## config.mk

```make
export PLATFORM = asap7
export DESIGN_NAME = irq_ctrl
export DESIGN_NICKNAME = d
export VERILOG_FILES = /design/src/rtl/irq_ctrl.sv
export SDC_FILE = /design/constraint.sdc
export NUM_CORES = 1
export LEC_CHECK = 0
export BUFFER_PORTS_ARGS = -buffer_cell BUFx2_ASAP7_75t_R
export CAP_MARGIN = 25
export CORE_UTILIZATION = 49
export CORNER = TC
export DETAILED_ROUTE_END_ITERATION = 12
export PLACE_DENSITY = 0.83
export SLEW_MARGIN = 5
export SYNTH_ARGS = -nofsm -noshare
export SYNTH_HDL_FRONTEND = slang
export SYNTH_SLANG_ARGS = --single-unit
```

## constraint.sdc

```tcl
# times in ps, capacitances in fF
create_clock -name clk -period 420 [get_ports clk]
set_clock_uncertainty 10 [all_clocks]
set_input_delay 21 -clock clk [delete_from_list [all_inputs] [get_ports clk]]
set_output_delay 21 -clock clk [all_outputs]
set_load 2 [all_outputs]
```

## src/rtl/irq_ctrl.sv

```systemverilog
// Multi-source external interrupt controller for the core's machine external interrupt.
// Per-source enable, edge/level mode, pending and in-service state, with fixed lowest-index-first priority.
module irq_ctrl #(
    parameter int          NUM_SRC   = 8,
    parameter logic [63:0] BASE_ADDR = 64'h0000_0000_0200_0000,
    parameter int          ID_W      = 6
) (
    input  logic               clk,
    input  logic               reset,
    input  logic [NUM_SRC-1:0] irq_src,
    input  logic [63:0]        bus_address,
    input  logic [63:0]        bus_write_data,
    input  logic               bus_write_enable,
    input  logic               bus_read_enable,
    output logic [63:0]        bus_read_data,
    output logic               bus_hit,
    output logic               irq_out,
    output logic [ID_W-1:0]    irq_id
);

    localparam logic [2:0] REG_ENABLE    = 3'd0;
    localparam logic [2:0] REG_MODE      = 3'd1;
    localparam logic [2:0] REG_PENDING   = 3'd2;
    localparam logic [2:0] REG_INSERVICE = 3'd3;
    localparam logic [2:0] REG_CLAIM     = 3'd4;

    logic [NUM_SRC-1:0] enable;
    logic [NUM_SRC-1:0] mode;
    logic [NUM_SRC-1:0] pending;
    logic [NUM_SRC-1:0] in_service;
    logic [NUM_SRC-1:0] src_prev;

    logic               in_window;
    logic               rd_hit;
    logic               wr_hit;
    logic [2:0]         reg_sel;
    logic [NUM_SRC-1:0] wr_bits;
    logic [ID_W-1:0]    wr_id;
    logic               claim_rd;
    logic               done_wr;

    logic [NUM_SRC-1:0] set_evt;
    logic [NUM_SRC-1:0] claim_mask;
    logic [NUM_SRC-1:0] done_mask;
    logic [NUM_SRC-1:0] pend_clr;
    logic [NUM_SRC-1:0] eligible;
    logic [ID_W-1:0]    id_next;
    logic [63:0]        rdata;
    logic               unused_bits;

    assign in_window   = (bus_address[63:6] == BASE_ADDR[63:6]);
    assign reg_sel     = bus_address[5:3];
    assign rd_hit      = bus_read_enable && in_window;
    assign wr_hit      = bus_write_enable && in_window;
    assign wr_bits     = bus_write_data[NUM_SRC-1:0];
    assign wr_id       = bus_write_data[ID_W-1:0];
    assign claim_rd    = rd_hit && (reg_sel == REG_CLAIM);
    assign done_wr     = wr_hit && (reg_sel == REG_CLAIM);
    assign unused_bits = ^{bus_address[2:0], bus_write_data[63:NUM_SRC]};

    always_comb begin
        // NOTE: every signal gets a default before any branch, so no path can infer a latch.
        set_evt    = '0;
        claim_mask = '0;
        done_mask  = '0;
        pend_clr   = '0;
        eligible   = '0;
        id_next    = '0;
        rdata      = '0;

        for (int i = 0; i < NUM_SRC; i++) begin
            set_evt[i]    = mode[i] ? (irq_src[i] && !src_prev[i])
                                    : (irq_src[i] && !in_service[i]);
            claim_mask[i] = claim_rd && (irq_id == ID_W'(i + 1));
            done_mask[i]  = done_wr && (wr_id == ID_W'(i + 1)) && in_service[i];
        end

        // Level sources ignore write-1-to-clear; a mode flip drops stale pending state.
        pend_clr = claim_mask;
        if (wr_hit && (reg_sel == REG_PENDING)) pend_clr = pend_clr | (wr_bits & mode);
        if (wr_hit && (reg_sel == REG_MODE))    pend_clr = pend_clr | (wr_bits ^ mode);

        // A source being claimed this cycle must already be gone from the next irq_id.
        eligible = pending & enable & ~in_service & ~claim_mask;
        for (int i = NUM_SRC - 1; i >= 0; i--) begin
            if (eligible[i]) id_next = ID_W'(i + 1);
        end

        case (reg_sel)
            REG_ENABLE:    rdata = 64'(enable);
            REG_MODE:      rdata = 64'(mode);
            REG_PENDING:   rdata = 64'(pending);
            REG_INSERVICE: rdata = 64'(in_service);
            REG_CLAIM:     rdata = 64'(irq_id);
            default:       rdata = '0;
        endcase
    end

    always_ff @(posedge clk) begin
        // NOTE: state registers use non-blocking assignments so every flop samples pre-edge values.
        if (reset) begin
            enable        <= '0;
            mode          <= '0;
            pending       <= '0;
            in_service    <= '0;
            src_prev      <= '0;
            irq_out       <= 1'b0;
            irq_id        <= '0;
            bus_read_data <= '0;
            bus_hit       <= 1'b0;
        end else begin
            if (wr_hit && (reg_sel == REG_ENABLE)) enable <= wr_bits;
            if (wr_hit && (reg_sel == REG_MODE))   mode   <= wr_bits;

            // Set events take priority over every clear source in the same cycle.
            pending    <= (pending & ~pend_clr) | set_evt;
            in_service <= (in_service & ~done_mask) | claim_mask;
            src_prev   <= irq_src;

            irq_out <= |eligible;
            irq_id  <= id_next;

            if (bus_read_enable || bus_write_enable) begin
                bus_hit       <= in_window;
                bus_read_data <= rd_hit ? rdata : '0;
            end
        end
    end

endmodule

```

; ---- Word level (Yosys, flattened, before mapping)
; Index checks and enable logic that the tools add are counted.
[op_classes]
n_eq_ne = 21
mux = 20
bitwise_logic = 15
n_reduce_logical = 69
[op_table]
columns = op, n
row1 = 64-bit two-way mux, 1
row2 = 58-bit by 20-bit == test with 1-bit output (second input constant), 1
row3 = 8-bit bitwise AND, 6
row4 = 1-bit logical AND, 47
row5 = 8-bit case mux with 5 select lines, 1
row6 = 8-bit inverter, 4
row7 = 8-bit OR, 4
row8 = 6-bit by 3-bit == test with 1-bit output (second input constant), 4
row9 = 4-bit by 3-bit == test with 1-bit output (second input constant), 4
row10 = 1-bit zero test, 16
row11 = 8-bit two-way mux, 2
row12 = 8-bit OR reduction, 2
row13 = 6-bit by 2-bit == test with 1-bit output (second input constant), 2
row14 = 3-bit two-way mux, 4
row15 = 1-bit two-way mux, 9
row16 = 4-bit by 2-bit == test with 1-bit output (second input constant), 2
row17 = 8-bit bitwise XOR, 1
row18 = 3-bit by 2-bit == test with 1-bit output (second input constant), 2
row19 = 6-bit by 1-bit == test with 1-bit output (second input constant), 1
row20 = 6-bit by 4-bit == test with 1-bit output (second input constant), 1
row21 = 4-bit by 1-bit == test with 1-bit output (second input constant), 1
row22 = 4-bit == test (second input constant), 1
row23 = 2-bit two-way mux, 2
row24 = 4-bit two-way mux, 1
row25 = other kinds (6), 6
[word_totals]
regBits = 110
in_bits = 140
output_inout_bits = 72
word_cells = 137

; ---- Depth between registers and ports, before layout
; Gate-level depths: netlist of the first run.
[depth]
ltp_word = 14
depth_mapped = 9

; ---- Worst setup path before layout of the first run
; OpenSTA, ideal clock, no wires.
[synth_path]
path_type = input port to flip-flop
start = input port bus_address[7]
end = register mode[5]
setup_time_ps = 20.1
t_arrival_ps = 325.3
t_required_ps = 389.9
path_slack_ps = 64.5
path_stages = 9
n_path_buf = 3
cell_sequence = OR4x1 OR5x1 OR3x1 OR5x1 BUFx6f BUFx12f BUFx2 NAND2x1 OA211x2
[synth_via]
elab_chain_cells = 3
[synth_lines]
columns = item, line
row1 = start: declaration, 11  ; input logic [63:0] bus_address,
row2 = 58-bit by 20-bit == test with 1-bit output, 51  ; assign in_window = (bus_address[63:6] == BASE_ADDR[63:6]);
row3 = 1-bit logical AND, 54  ; assign wr_hit = bus_write_enable && in_window;
row4 = 1-bit logical AND, 113  ; if (wr_hit && (reg_sel == REG_MODE)) mode <= wr_bits;
row5 = end signal: assignment, 113
row6 = end: declaration, 28  ; logic [NUM_SRC-1:0] mode;
; No other way between the ends.
; A chain may end at the register's enable or synchronous reset.

; ---- Worst setup path after layout of the first run
[layout_path]
start = input port bus_address[7]
end = register pending[4]
[layout_via]
elab_chain_cells = 11
elab_cells_between_ends = 14
classes_between = eq/ne: 1 / mux: 2 / bitwise: 5 / reduce/logical: 6
[layout_lines]
columns = item, line
row1 = 58-bit by 20-bit == test with 1-bit output (*), 51
row2 = 1-bit logical AND, 53  ; assign rd_hit = bus_read_enable && in_window;
row3 = 1-bit logical AND, 57  ; assign claim_rd = rd_hit && (reg_sel == REG_CLAIM);
row4 = 1-bit logical AND, 74  ; claim_mask[i] = claim_rd && (irq_id == ID_W'(i + 1));
row5 = 8-bit OR, 80  ; if (wr_hit && (reg_sel == REG_PENDING)) pend_clr = pend_clr | (wr_bits & mode);
row6 = 8-bit two-way mux, 80
row7 = 8-bit OR, 81  ; if (wr_hit && (reg_sel == REG_MODE)) pend_clr = pend_clr | (wr_bits ^ mode);
row8 = 8-bit two-way mux (*), 81
row9 = 8-bit inverter (*), 116  ; pending <= (pending & ~pend_clr) | set_evt;
row10 = 8-bit bitwise AND (*), 116
row11 = 8-bit OR (*), 116
row12 = end signal: assignment, 116
row13 = end: declaration, 29  ; logic [NUM_SRC-1:0] pending;
; Every way passes the cells marked *; elsewhere a longest branch is shown, timed or not.

==> metrics.md, run 1 <==
| Metric | Value |
|---|---|
| Placed cell count | `663` |
| CTS Hold Buffers Added | `31` |
| Slowest CP cell | `OR5x1` |
| Area Overhead vs Synth | `16.0%` |
| Die Y | `12.8 um` |
| RSZ-0062 raised after global routing | `false` |
| Top-level I/O count | `212` |
| Clock Tree Buf Depth | `2` |
| N_diodes | `0` |
| Flop pwr share | `0.521` |
| Hold slack | `1.93 ps` |
| Crit-path max cell delay | `64 ps` |
| GRT Residual Overflow | `0` |
| Sequential fraction of the synthesis area | `0.277` |
| Drt first pass iters | `4` |
| Clock sink count | `54` |
| Main synth FF type | `DFFHQNx1` |
| Clk root buf | `BUFx4` |
| #FFs+latches synth | `54` |
| Period utilization | `0.759` |
| Layout cell share with drive strength beyond 1 | `0.364` |
| Final min period | `319 ps` |
| LEAKAGE | `57.0 nW` |
| Final setup violation count | `0` |
| Simple-gate share of the synthesized area | `0.343` |
| P per Cell Area | `4550 nW/um^2` |
| M2 WL | `444 um` |
| XOR/XNOR Fraction of Synth Area | `0` |
| Clock share of power | `0.289` |
| Commonest cells post-synth | `BUFx2, DFFHQNx1, INVx1, NAND2x1, OR4x1` |
| Area share of fa/ha/maj cells after synthesis | `0` |
| Placer Congestion | `0.625` |
| Final worst setup slack | `101 ps` |
| Avg Cell Area, Syn | `0.111 sq um` |
| Routed len/inst | `1.92 um` |
| P_sw | `0.0823 mW` |
| Worst hold path type | `primary input to flip-flop` |
| Status | `complete, no violations` |
| Cells after Synth | `512` |
| Crit path kind | `primary input to flip-flop` |
| Max Clock Freq | `3140 MHz` |
| Synth top area cells | `DFFHQNx1, BUFx2, NAND2x1, OR4x1, OA211x2` |
| Mapped Area | `56.8 sq um` |
| Post-CTS setup buffers | `0` |
| Htree depth | `2` |
| M4 wire length | `207 um` |
| Ordered cell list for the critical path | `BUFx2, OR4x1, OR5x1, OR3x1, OR5x1, BUFx3, OA21x2, OA21x2, AO32x1` |
| Die area | `163 sq um` |
| Largest net degree at the start of global routing | `30` |
| Post-Route Utilization | `0.585` |
| Final cell count without fillers | `704` |
| Setup TNS | `0 ps` |
| Yosys top cell by area | `DFFHQNx1` |
| Worst vdd ir | `1.94 mV` |
| Total Power | `0.299 mW` |
| Worst Path Arrival | `365 ps` |
| Final #Nets | `765` |
| Cell internal pwr | `0.217 mW` |
| Max cap viols | `0` |
| Unique masters post-synth | `31` |
| Fill cells | `657` |
| Total CTS buffers | `5` |
| CTS tree | `built` |
| Via count | `4889` |
| Die width | `12.8 um` |
| Count leader, synth | `BUFx2` |
| Critical Path RT | `466 ps` |
| Tightest Pin Transition | `189 ps` |
| Core Box Area | `113 sq um` |
| Worst Setup Start Kind | `primary input` |
| Initial Utilization | `0.504` |
| Slew Viols, Final | `0` |
| Design Area, Final | `65.8 sq um` |
| CTS clk-pin slew, worst paths | `30 ps` |
| Relative slew slack | `0.409` |
| Max FO, Critical Path | `26` |
| Vias in the first global route | `4588` |
| Cts repair resizes | `0` |
| CP Capture Type | `flip-flop` |
| First-pass GRT wire length | `2120 um` |
| M3 Wirelength | `602 um` |
| DR DRC count | `0` |
| 1st-iter DRT viols | `141` |
| Largest family of logic cells by synthesized area | `simple AND/OR/NAND/NOR gates` |
| Dpl hpwl | `1080 um` |
| Overall fraction of global-route tracks in use | `0.0973` |
| Final Hold Viols | `0` |
| FFs w/ async S/R, synth | `0` |
| Port buffer count | `94` |
| Routed WL | `1350 um` |
| Placed inst area | `62.5 sq um` |
| Logic pwr share | `0.190` |
| Synth top area share | `0.277` |
| Ys Warns | `1` |
| Final ANT Viol Nets | `0` |
| Worst-Skew Late Latency | `59 ps` |
| Post-synthesis compound-gate area fraction | `0.225` |
| Vias per cell | `6.94` |
| FF-to-FF setup slack | `107 ps` |
| Worst slack, placed | `43.3 ps` |
| Rows | `39` |
| Switching share of power | `0.275` |
[area by class of cell]
type / instances / area, sq um / share of cell area
timing repair buffer: 133 / 9.78 / 0.149
multi-input combinational: 320 / 32.3 / 0.490
inverter: 53 / 2.32 / 0.0352
sequential: 54 / 15.7 / 0.239
clock buffer: 8 / 0.904 / 0.0137
tie: 58 / 2.54 / 0.0385
tap: 78 / 2.27 / 0.0346
[power by group through the flow]
stage	sequential [mW]	clock, mW	combinational (mW)
after global routing	0.156	0.0908	0.0599
final	0.156	0.0865	0.0570
after floorplan	0.162	0	0.0423
after global placement	0.162	0	0.0507
after CTS	0.156	0.0864	0.0559
after detailed placement	0.162	0	0.0515
[per-layer routing]
| metal | vias to the layer above | track usage | part of all wire |
|---|---|---|---|
| M1 | 1917 | - | - |
| M2 | 2400 | 0.220 | 0.33 |
| M3 | 454 | 0.187 | 0.45 |
| M4 | 118 | 0.0306 | 0.15 |
| M5 | 0 | 0.0399 | 0.072 |
| M6 | 0 | 0 | 0 |
| M7 | - | 0 | 0 |
[flip-flops by register name, summed over array words and instances (netlist names)]
| register | cells |
|---|---|
| bus_hit | 1 |
| bus_read_data | 8 |
| enable | 8 |
| in_service | 8 |
| irq_id | 4 |
| irq_out | 1 |
| mode | 8 |
| pending | 8 |
| src_prev | 8 |
[final timing paths]
check	startpoint	endpoint	depth (start not counted)
worst max register to register	irq_id[3]$_SDFF_PP0_	irq_id[3]$_SDFF_PP0_	7
worst max-delay path	bus_address[7]	pending[4]$_SDFF_PP0_	9
worst min register to register	bus_read_data[5]$_SDFFE_PP0P_	bus_read_data[5]$_SDFFE_PP0P_	2
worst min-delay path	bus_write_data[6]	mode[6]$_SDFFE_PP0P_	3
[worst max-delay path, delay by kind of cell]
kind            cells  cell delay (ps)
compound gates      3               90
buf+inv             2               58
simple gates        4              186
[logic make-up (layout without fill, tap and decap cells)]
kind of cell / count (synthesis) / after routing
buffers and inverters: 137 / 194
and+or+nand+nor: 208 / 208
AOI/OAI and AO/OA: 112 / 112
DFF: 54 / 54
other: 1 / 58
[cell usage in the layout, fill, tap and decap left out, drive strengths merged, types with 2 or more instances in the layout]
cell / Yosys / final
AND2: 28 / 28
AND3: 20 / 20
AND4: 16 / 16
AND5: 2 / 2
AO21: 28 / 28
AO211: 2 / 2
AO32: 9 / 9
AOI21: 15 / 15
AOI22: 2 / 2
BUF: 84 / 141
DFFHQN: 54 / 54
INV: 53 / 53
NAND2: 44 / 44
NOR2: 16 / 16
NOR3: 2 / 2
OA21: 14 / 14
OA211: 26 / 26
OA22: 4 / 4
OA31: 2 / 2
OAI21: 6 / 6
OAI22: 2 / 2
OR2: 11 / 11
OR3: 26 / 26
OR4: 31 / 31
OR5: 11 / 11
TIELO: 1 / 58
Note: power is estimated with default switching activity, not from simulation.
==> inputs of run 2 (changes only) <==
--- a/config.mk
+++ b/config.mk
@@ -5,6 +5,7 @@
 export SDC_FILE = /design/constraint.sdc
 export NUM_CORES = 1
 export LEC_CHECK = 0
+export ABC_AREA = 1
 export BUFFER_PORTS_ARGS = -buffer_cell BUFx2_ASAP7_75t_R
 export CAP_MARGIN = 25
 export CORE_UTILIZATION = 49
==> constraint.sdc (replaced) <==
# times in ps, capacitances in fF
create_clock -name clk -period 335 [get_ports clk]
set_clock_uncertainty 10 [all_clocks]
set_input_delay 16.75 -clock clk [delete_from_list [all_inputs] [get_ports clk]]
set_output_delay 16.75 -clock clk [all_outputs]
set_load 2 [all_outputs]
==> metrics.md, run 2 <==
| Metric | Value |
|---|---|
| Cts repair resizes | `0 (unchanged)` |
| Die Y | `12.8 um (+0.26%)` |
| RSZ-0062 raised after global routing | `false` |
| Port buffer count | `94 (unchanged)` |
| Top-level I/O count | `212 (unchanged)` |
| Worst vdd ir | `3.47 mV (+79%)` |
| Vias in the first global route | `4622 (+0.74%)` |
| Initial Utilization | `0.505 (+0.000562)` |
| Main synth FF type | `DFFHQNx1` |
| N_diodes | `0 (unchanged)` |
| Routed WL | `1300 um (-4.2%)` |
| Worst Path Arrival | `314 ps (-51 ps)` |
| Most frequent cells in the layout | `BUFx2, INVx1, TIELOx1` |
| Final setup violation count | `0 (unchanged)` |
| Final min period | `276 ps` |
| CTS Hold Buffers Added | `34 (+9.7%)` |
| Worst-Skew Late Latency | `59 ps (about the same)` |
| Unique masters post-synth | `32 (+3.2%)` |
| Slew Viols, Final | `0 (unchanged)` |
| P per Cell Area | `5780 nW/um^2 (+27%)` |
| Die width | `12.8 um (+0.26%)` |
| M3 Wirelength | `616 um (+2.3%)` |
| Max FO, Critical Path | `6 (-77%)` |
| Worst hold path type | `primary input to flip-flop` |
| Clock share of power | `0.315 (+0.026)` |
| Tightest Pin Transition | `85.3 ps (-104 ps)` |
| Avg Cell Area, Syn | `0.112 sq um (+0.62%)` |
| Period utilization | `0.822` |
| Total CTS buffers | `5 (unchanged)` |
| Final ANT Viol Nets | `0 (unchanged)` |
| Beginning of the worst hold path | `irq_src[6]` |
| Core Box Area | `113 sq um (+0.50%)` |
| Yosys top cell by area | `DFFHQNx1` |
| Cell internal pwr | `0.284 mW (+31%)` |
| Commonest non-fill, non-tap cell in the layout | `BUFx2` |
| Layout cell share with drive strength beyond 1 | `0.413 (+0.0486)` |
| Synth top area share | `0.276 (-0.00170)` |
| Post-CTS setup buffers | `0 (unchanged)` |
| Flop pwr share | `0.495 (-0.026)` |
| DR DRC count | `0 (unchanged)` |
| Status | `complete, no violations` |
| Worst hold stages | `4 (+1)` |
| Sequential fraction of the synthesis area | `0.276 (-0.00170)` |
| CTS clk-pin slew, worst paths | `30 ps (about the same)` |
| Die area | `164 sq um (+0.52%)` |
| #FFs+latches synth | `54 (unchanged)` |
| P_sw | `0.107 mW (+30%)` |
| Cells after Synth | `512 (unchanged)` |
| Count leader, synth | `INVx1` |
| Rows | `39 (unchanged)` |
| Critical Path RT | `373 ps (-93 ps)` |
| Largest net degree at the start of global routing | `27 (-10%)` |
| Clock Tree Buf Depth | `2 (unchanged)` |
| Total Power | `0.391 mW (+31%)` |
| M4 wire length | `160 um (-23%)` |
| Placed cell count | `677 (+2.1%)` |
| Max Clock Freq | `3630 MHz` |
| Mapped Area | `57.1 sq um (+0.62%)` |
| Dpl hpwl | `1060 um (-1.4%)` |
| Max cap viols | `0 (unchanged)` |
| Synth top area cells | `DFFHQNx1, BUFx2, NOR2x2, INVx1, NAND2x1` |
| M2 WL | `409 um (-7.9%)` |
| Clock sink count | `54 (unchanged)` |
| Commonest cells post-synth | `INVx1, BUFx2, DFFHQNx1, NAND2x1, NOR2x1` |
| Design Area, Final | `67.6 sq um (+2.7%)` |
| Via count | `4646 (-5.0%)` |
| R2r startpoint | `irq_id[3]$_SDFF_PP0_` |
| 1st-iter DRT viols | `59 (-58%)` |
| Logic pwr share | `0.190 (about the same)` |
| Relative slew slack | `0.733 (+0.324)` |
| CP Capture Type | `flip-flop` |
| Drt first pass iters | `4 (unchanged)` |
| Switching share of power | `0.274 (-0.00138)` |
| Area Overhead vs Synth | `18.4%` |
| Placer Congestion | `0.571 (-8.6%)` |
| Routed len/inst | `1.80 um (-6.3%)` |
| Setup TNS | `0 ps (unchanged)` |
| FFs w/ async S/R, synth | `0 (unchanged)` |
| LEAKAGE | `58.9 nW (+3.3%)` |
| Clk root buf | `BUFx4` |
| Htree depth | `2 (unchanged)` |
| Final #Nets | `781 (+2.1%)` |
| Final Hold Viols | `0 (unchanged)` |
| Vias per cell | `6.45 (-7.1%)` |
| CTS tree | `built` |
| Crit path kind | `flip-flop to flip-flop` |
| Worst Setup Start Kind | `flip-flop` |
| Final cell count without fillers | `720 (+2.3%)` |
| R2R depth | `10 (+3)` |
| GRT Residual Overflow | `0 (unchanged)` |
| First-pass GRT wire length | `2020 um (-4.5%)` |
| Overall fraction of global-route tracks in use | `0.0944 (-0.00283)` |
| Crit. Startpoint | `irq_id[3]$_SDFF_PP0_` |
| Fill cells | `626 (-4.7%)` |
| Placed inst area | `64.0 sq um (+2.3%)` |
| Ys Warns | `1 (unchanged)` |
-- run 2: cell count changes in the layout (fill, tap and decap cells not counted), moves of 9 or more --
cell     before  now
AO22x1        1   14
AO32x1        9    0
INVx1        53   75
NAND2x2       0   12
NOR2x1       16   29
NOR2x2        0   25
OA211x2      26   16
OA21x2       14   27
OR2x2        11    0
OR3x1        26   14
OR4x1        31    0
OR5x1        11    0
-- run 2: logic make-up (layout without fill, tap and decap cells) --
logic type / after synthesis / after routing / synth area share
adder cells (fa/ha/maj): 5 / 5 / 0.0115
XOR/XNOR: 3 / 3 / 0.00842
flip-flops: 54 / 54 / 0.276
AND/OR/NAND/NOR: 180 / 180 / 0.322
buffers and inverters: 151 / 224 / 0.156
other: 1 / 58 / 0.000766
AO/OA/AOI/OAI: 118 / 118 / 0.226
-- run 2: power groups by stage --
stage	Sequential [mW]	Clock [mW]	Combinational, mW
6_report	0.193	0.123	0.0742
5_1_grt	0.193	0.129	0.0778
4_1_cts	0.193	0.123	0.0732
3_5_place_dp	0.202	0	0.0670
3_3_place_gp	0.201	0	0.0661
2_1_floorplan	0.201	0	0.0525
-- run 2: path summary, 6_finish.rpt --
check / endpoint / slack (ps)
max: irq_out$_SDFF_PP0_ / 59
min: src_prev[6]$_SDFF_PP0_ / 1
max reg2reg: irq_out$_SDFF_PP0_ / 59
min reg2reg: pending[4]$_SDFF_PP0_ / 49
-- run 2: final cells by class --
type	count	area (sq um)	share of cell area
Multi-Input combinational cell	306	32.4	0.480
Sequential cell	54	15.7	0.233
Timing Repair Buffer	134	9.84	0.146
Inverter	82	3.69	0.0546
Tie cell	58	2.54	0.0375
Tap cell	78	2.27	0.0336
Clock buffer	7	1.02	0.0151
Clock inverter	1	0.0729	0.00108
-- run 2: routing by layer --
layer | vias to the layer above | part of all wire | global-route usage
M7 | - | 0 | 0
M6 | 0 | 0 | 0
M5 | 0 | 0.083 | 0.0409
M4 | 118 | 0.12 | 0.0274
M3 | 365 | 0.48 | 0.196
M2 | 2358 | 0.32 | 0.196
M1 | 1805 | - | -
-- run 2: metrics by stage --
stage | hold slack, ps | worst slack (ps) | utilization
3_5_place_dp | 29.4 | 25.7 | 0.565
3_3_place_gp | 29.2 | 28.9 | 0.565
5_1_grt | 0.0549 | 50.2 | 0.597
6_report | 1.07 | 59.5 | 0.597
2_1_floorplan | 9.01 | 65.3 | -
4_1_cts | 0.0211 | 59.9 | 0.597
-- run 2: critical path, stage by stage, from the launching register on --
cell and delay [ps]:
DFFHQNx1 61, INVx2 20, NOR2x1 34, AND2x2 33, INVx1 15, OAI21x1 17, INVx2 13, NOR2x2 13
NAND2x2 19, NOR2x2 16, AOI21x1 13
==> inputs of run 3 (changes only) <==
==> constraint.sdc (replaced) <==
# times in ps, capacitances in fF
create_clock -name clk -period 270 [get_ports clk]
set_clock_uncertainty 10 [all_clocks]
set_input_delay 13.5 -clock clk [delete_from_list [all_inputs] [get_ports clk]]
set_output_delay 13.5 -clock clk [all_outputs]
set_load 2 [all_outputs]
==> metrics.md, run 3 (synthesis gave the netlist of run 2 again) <==
| Metric | Value |
|---|---|
| Final Hold Viols | `0 (unchanged)` |
| Placer Congestion | `0.625 (+9.5%)` |
| Fill cells | `628 (+0.32%)` |
| Design Area, Final | `69.7 sq um (+3.1%)` |
| Tightest Pin Transition | `82.9 ps (-2.41 ps)` |
| Final worst setup slack | `11.2 ps (-48.3 ps)` |
| Final ANT Viol Nets | `0 (unchanged)` |
| Total CTS buffers | `5 (unchanged)` |
| Area Overhead vs Synth | `22.0%` |
| Worst-Skew Late Latency | `62 ps (+2 ps)` |
| Slew Viols, Final | `0 (unchanged)` |
| Die Y | `12.8 um (unchanged)` |
| Critical Path RT | `307 ps (-66 ps)` |
| Status | `complete, no violations` |
| Commonest non-fill, non-tap cell in the layout | `BUFx2` |
| Flop pwr share | `0.483 (-0.012)` |
| Core Box Area | `113 sq um (unchanged)` |
| RSZ-0062 raised after global routing | `false` |
| Max FO, Critical Path | `5 (-1)` |
| DR DRC count | `0 (unchanged)` |
| P per Cell Area | `7130 nW/um^2 (+23%)` |
| Htree depth | `2 (unchanged)` |
| LEAKAGE | `63.0 nW (+7.1%)` |
| Logic pwr share | `0.191 (about the same)` |
| Critical Path Sink | `pending[3]$_SDFF_PP0_` |
| Vias per cell | `6.41 (-0.68%)` |
| 1st-iter DRT viols | `81 (+37%)` |
| FF-to-FF setup slack | `11 ps (-48 ps)` |
| Worst Setup Start Kind | `flip-flop` |
| Slowest CP cell | `DFFHQNx1` |
| Final min period | `259 ps (-16.7 ps)` |
| CTS tree | `built` |
| R2R Path End | `pending[3]$_SDFF_PP0_` |
| Max cap viols | `0 (unchanged)` |
| Vias in the first global route | `4688 (+1.4%)` |
| Placed inst area | `65.8 sq um (+2.9%)` |
| Crit. Startpoint | `irq_id[1]$_SDFF_PP0_` |
| Final setup violation count | `0 (unchanged)` |
| Drt first pass iters | `3 (-1)` |
| Die width | `12.8 um (unchanged)` |
| Port buffer count | `94 (unchanged)` |
| Overall fraction of global-route tracks in use | `0.0961 (+0.00168)` |
| Clk root buf | `BUFx4` |
| Most frequent cells in the layout | `BUFx2, INVx1, TIELOx1` |
| First-pass GRT wire length | `2070 um (+2.5%)` |
| Total Power | `0.497 mW (+27%)` |
| Multi-input logic area | `32.4 sq um (unchanged)` |
| Worst vdd ir | `5.22 mV (+50%)` |
| CP Depth | `8 (-2)` |
| Die area | `164 sq um (unchanged)` |
| GRT Residual Overflow | `0 (unchanged)` |
| Worst Path Arrival | `296 ps (-18 ps)` |
| Routed WL | `1300 um (+0.69%)` |
| Worst path top cell family by delay | `simple AND/OR/NAND/NOR gates` |
| Beginning of the worst hold path | `bus_write_data[7]` |
| Final #Nets | `802 (+2.7%)` |
| Post-Route Utilization | `0.616 (+0.0183)` |
| Most used cell, CP | `NAND2x1` |
| Dpl hpwl | `1080 um (+2.0%)` |
| Crit path kind | `flip-flop to flip-flop` |
| Storage element area | `15.7 sq um (unchanged)` |
| CP Capture Type | `flip-flop` |
| Ordered cell list for the critical path | `AND2x2, INVx1, NOR3x1, BUFx3, NAND2x1, NAND2x1, AO21x1, AOI21x1` |
| N_diodes | `0 (unchanged)` |
| Via count | `4749 (+2.2%)` |
| Rows | `39 (unchanged)` |
| Clock Tree Buf Depth | `2 (unchanged)` |
| Relative slew slack | `0.741 (+0.00752)` |
| R2R depth | `8 (-2)` |
| Switching share of power | `0.278 (+0.00445)` |
| Initial Utilization | `0.505 (unchanged)` |
| Clock share of power | `0.326 (+0.011)` |
| Top-level I/O count | `212 (unchanged)` |
| Routed len/inst | `1.76 um (-2.2%)` |
| Crit-path max cell delay | `73 ps (+12 ps)` |
| Worst hold path type | `primary input to flip-flop` |
| Largest net degree at the start of global routing | `27 (unchanged)` |
| Worst slack, placed | `-27.3 ps (-53.0 ps)` |
| Layout cell share with drive strength beyond 1 | `0.431 (+0.0186)` |
| CTS clk-pin slew, worst paths | `33 ps (+3 ps)` |
| Cell internal pwr | `0.358 mW (+26%)` |
| Clock sink count | `54 (unchanged)` |
| CP Buf/Inv Count | `2 (-1)` |
| Max Clock Freq | `3860 MHz (+6.4%)` |
| R2r startpoint | `irq_id[1]$_SDFF_PP0_` |
| P_sw | `0.138 mW (+29%)` |
| Period utilization | `0.959 (+0.136)` |
-- run 3: cell types whose count changed in the layout (fill, tap and decap cells not counted), sizes merged --
cell  previous run  this run
BUF            141       162
-- run 3: what timing repair did --
| action | in CTS | in global routing |
|---|---|---|
| gates resized for setup | 0 | 0 |
| endpoints found under the hold margin | 23 | 0 |
| setup buffers | 0 | 0 |
| hold buffers | 37 | 0 |
-- run 3: cell type report --
class	count	area share
Tap cell	78	0.0326
Timing Repair Buffer	155	0.170
Clock buffer	7	0.0153
Clock inverter	1	0.00167
Inverter	82	0.0529
Sequential cell	54	0.226
Tie cell	58	0.0364
Multi-Input combinational cell	306	0.465
-- run 3: tightest hold or removal path: stages --
cell	delay [ps]
BUFx2	17
INVx1	15
NAND2x1	10
OA211x2	32
-- run 3: power by group through the flow --
| stage | Combinational [mW] | Sequential, mW | Clock (mW) |
|---|---|---|---|
| 6_report | 0.0947 | 0.240 | 0.162 |
| 5_1_grt | 0.0996 | 0.240 | 0.169 |
| 4_1_cts | 0.0940 | 0.240 | 0.163 |
| 3_5_place_dp | 0.0854 | 0.250 | 0 |
| 3_3_place_gp | 0.0843 | 0.250 | 0 |
| 2_1_floorplan | 0.0652 | 0.250 | 0 |
-- run 3: layer usage --
metal	part of all wire	GRT usage	vias to the layer above	routed length [um]
M4	0.13	0.0330	133	172
M3	0.46	0.190	402	594
M1	-	-	1847	-
M5	0.082	0.0399	0	107
M6	0	0	0	0
M2	0.33	0.208	2367	429
M7	0	0	-	0
-- run 3: metrics by stage --
step / std cells / TNS, ps / hold slack (ps)
after global placement: 696 / -242 / 25.8
after CTS: 741 / 0 / 0.166
after detailed placement: 696 / -325 / 26.1
after global routing: 741 / 0 / 1.14
final: 741 / 0 / 0.110
after floorplan: 569 / 0 / 5.76
-- run 3: worst min-delay path by stage --
| stage | slack (ps) | endpoint | depth (start not counted) |
|---|---|---|---|
| final | 0.1 | enable[7]$_SDFFE_PP0P_ | 4 |
| after global routing | 1 | enable[7]$_SDFFE_PP0P_ | 4 |
| after CTS | 0.2 | mode[7]$_SDFFE_PP0P_ | 4 |
| after detailed placement | 26 | src_prev[4]$_SDFF_PP0_ | 3 |
| after global placement | 26 | src_prev[4]$_SDFF_PP0_ | 3 |
| after floorplan | 6 | src_prev[4]$_SDFF_PP0_ | 2 |
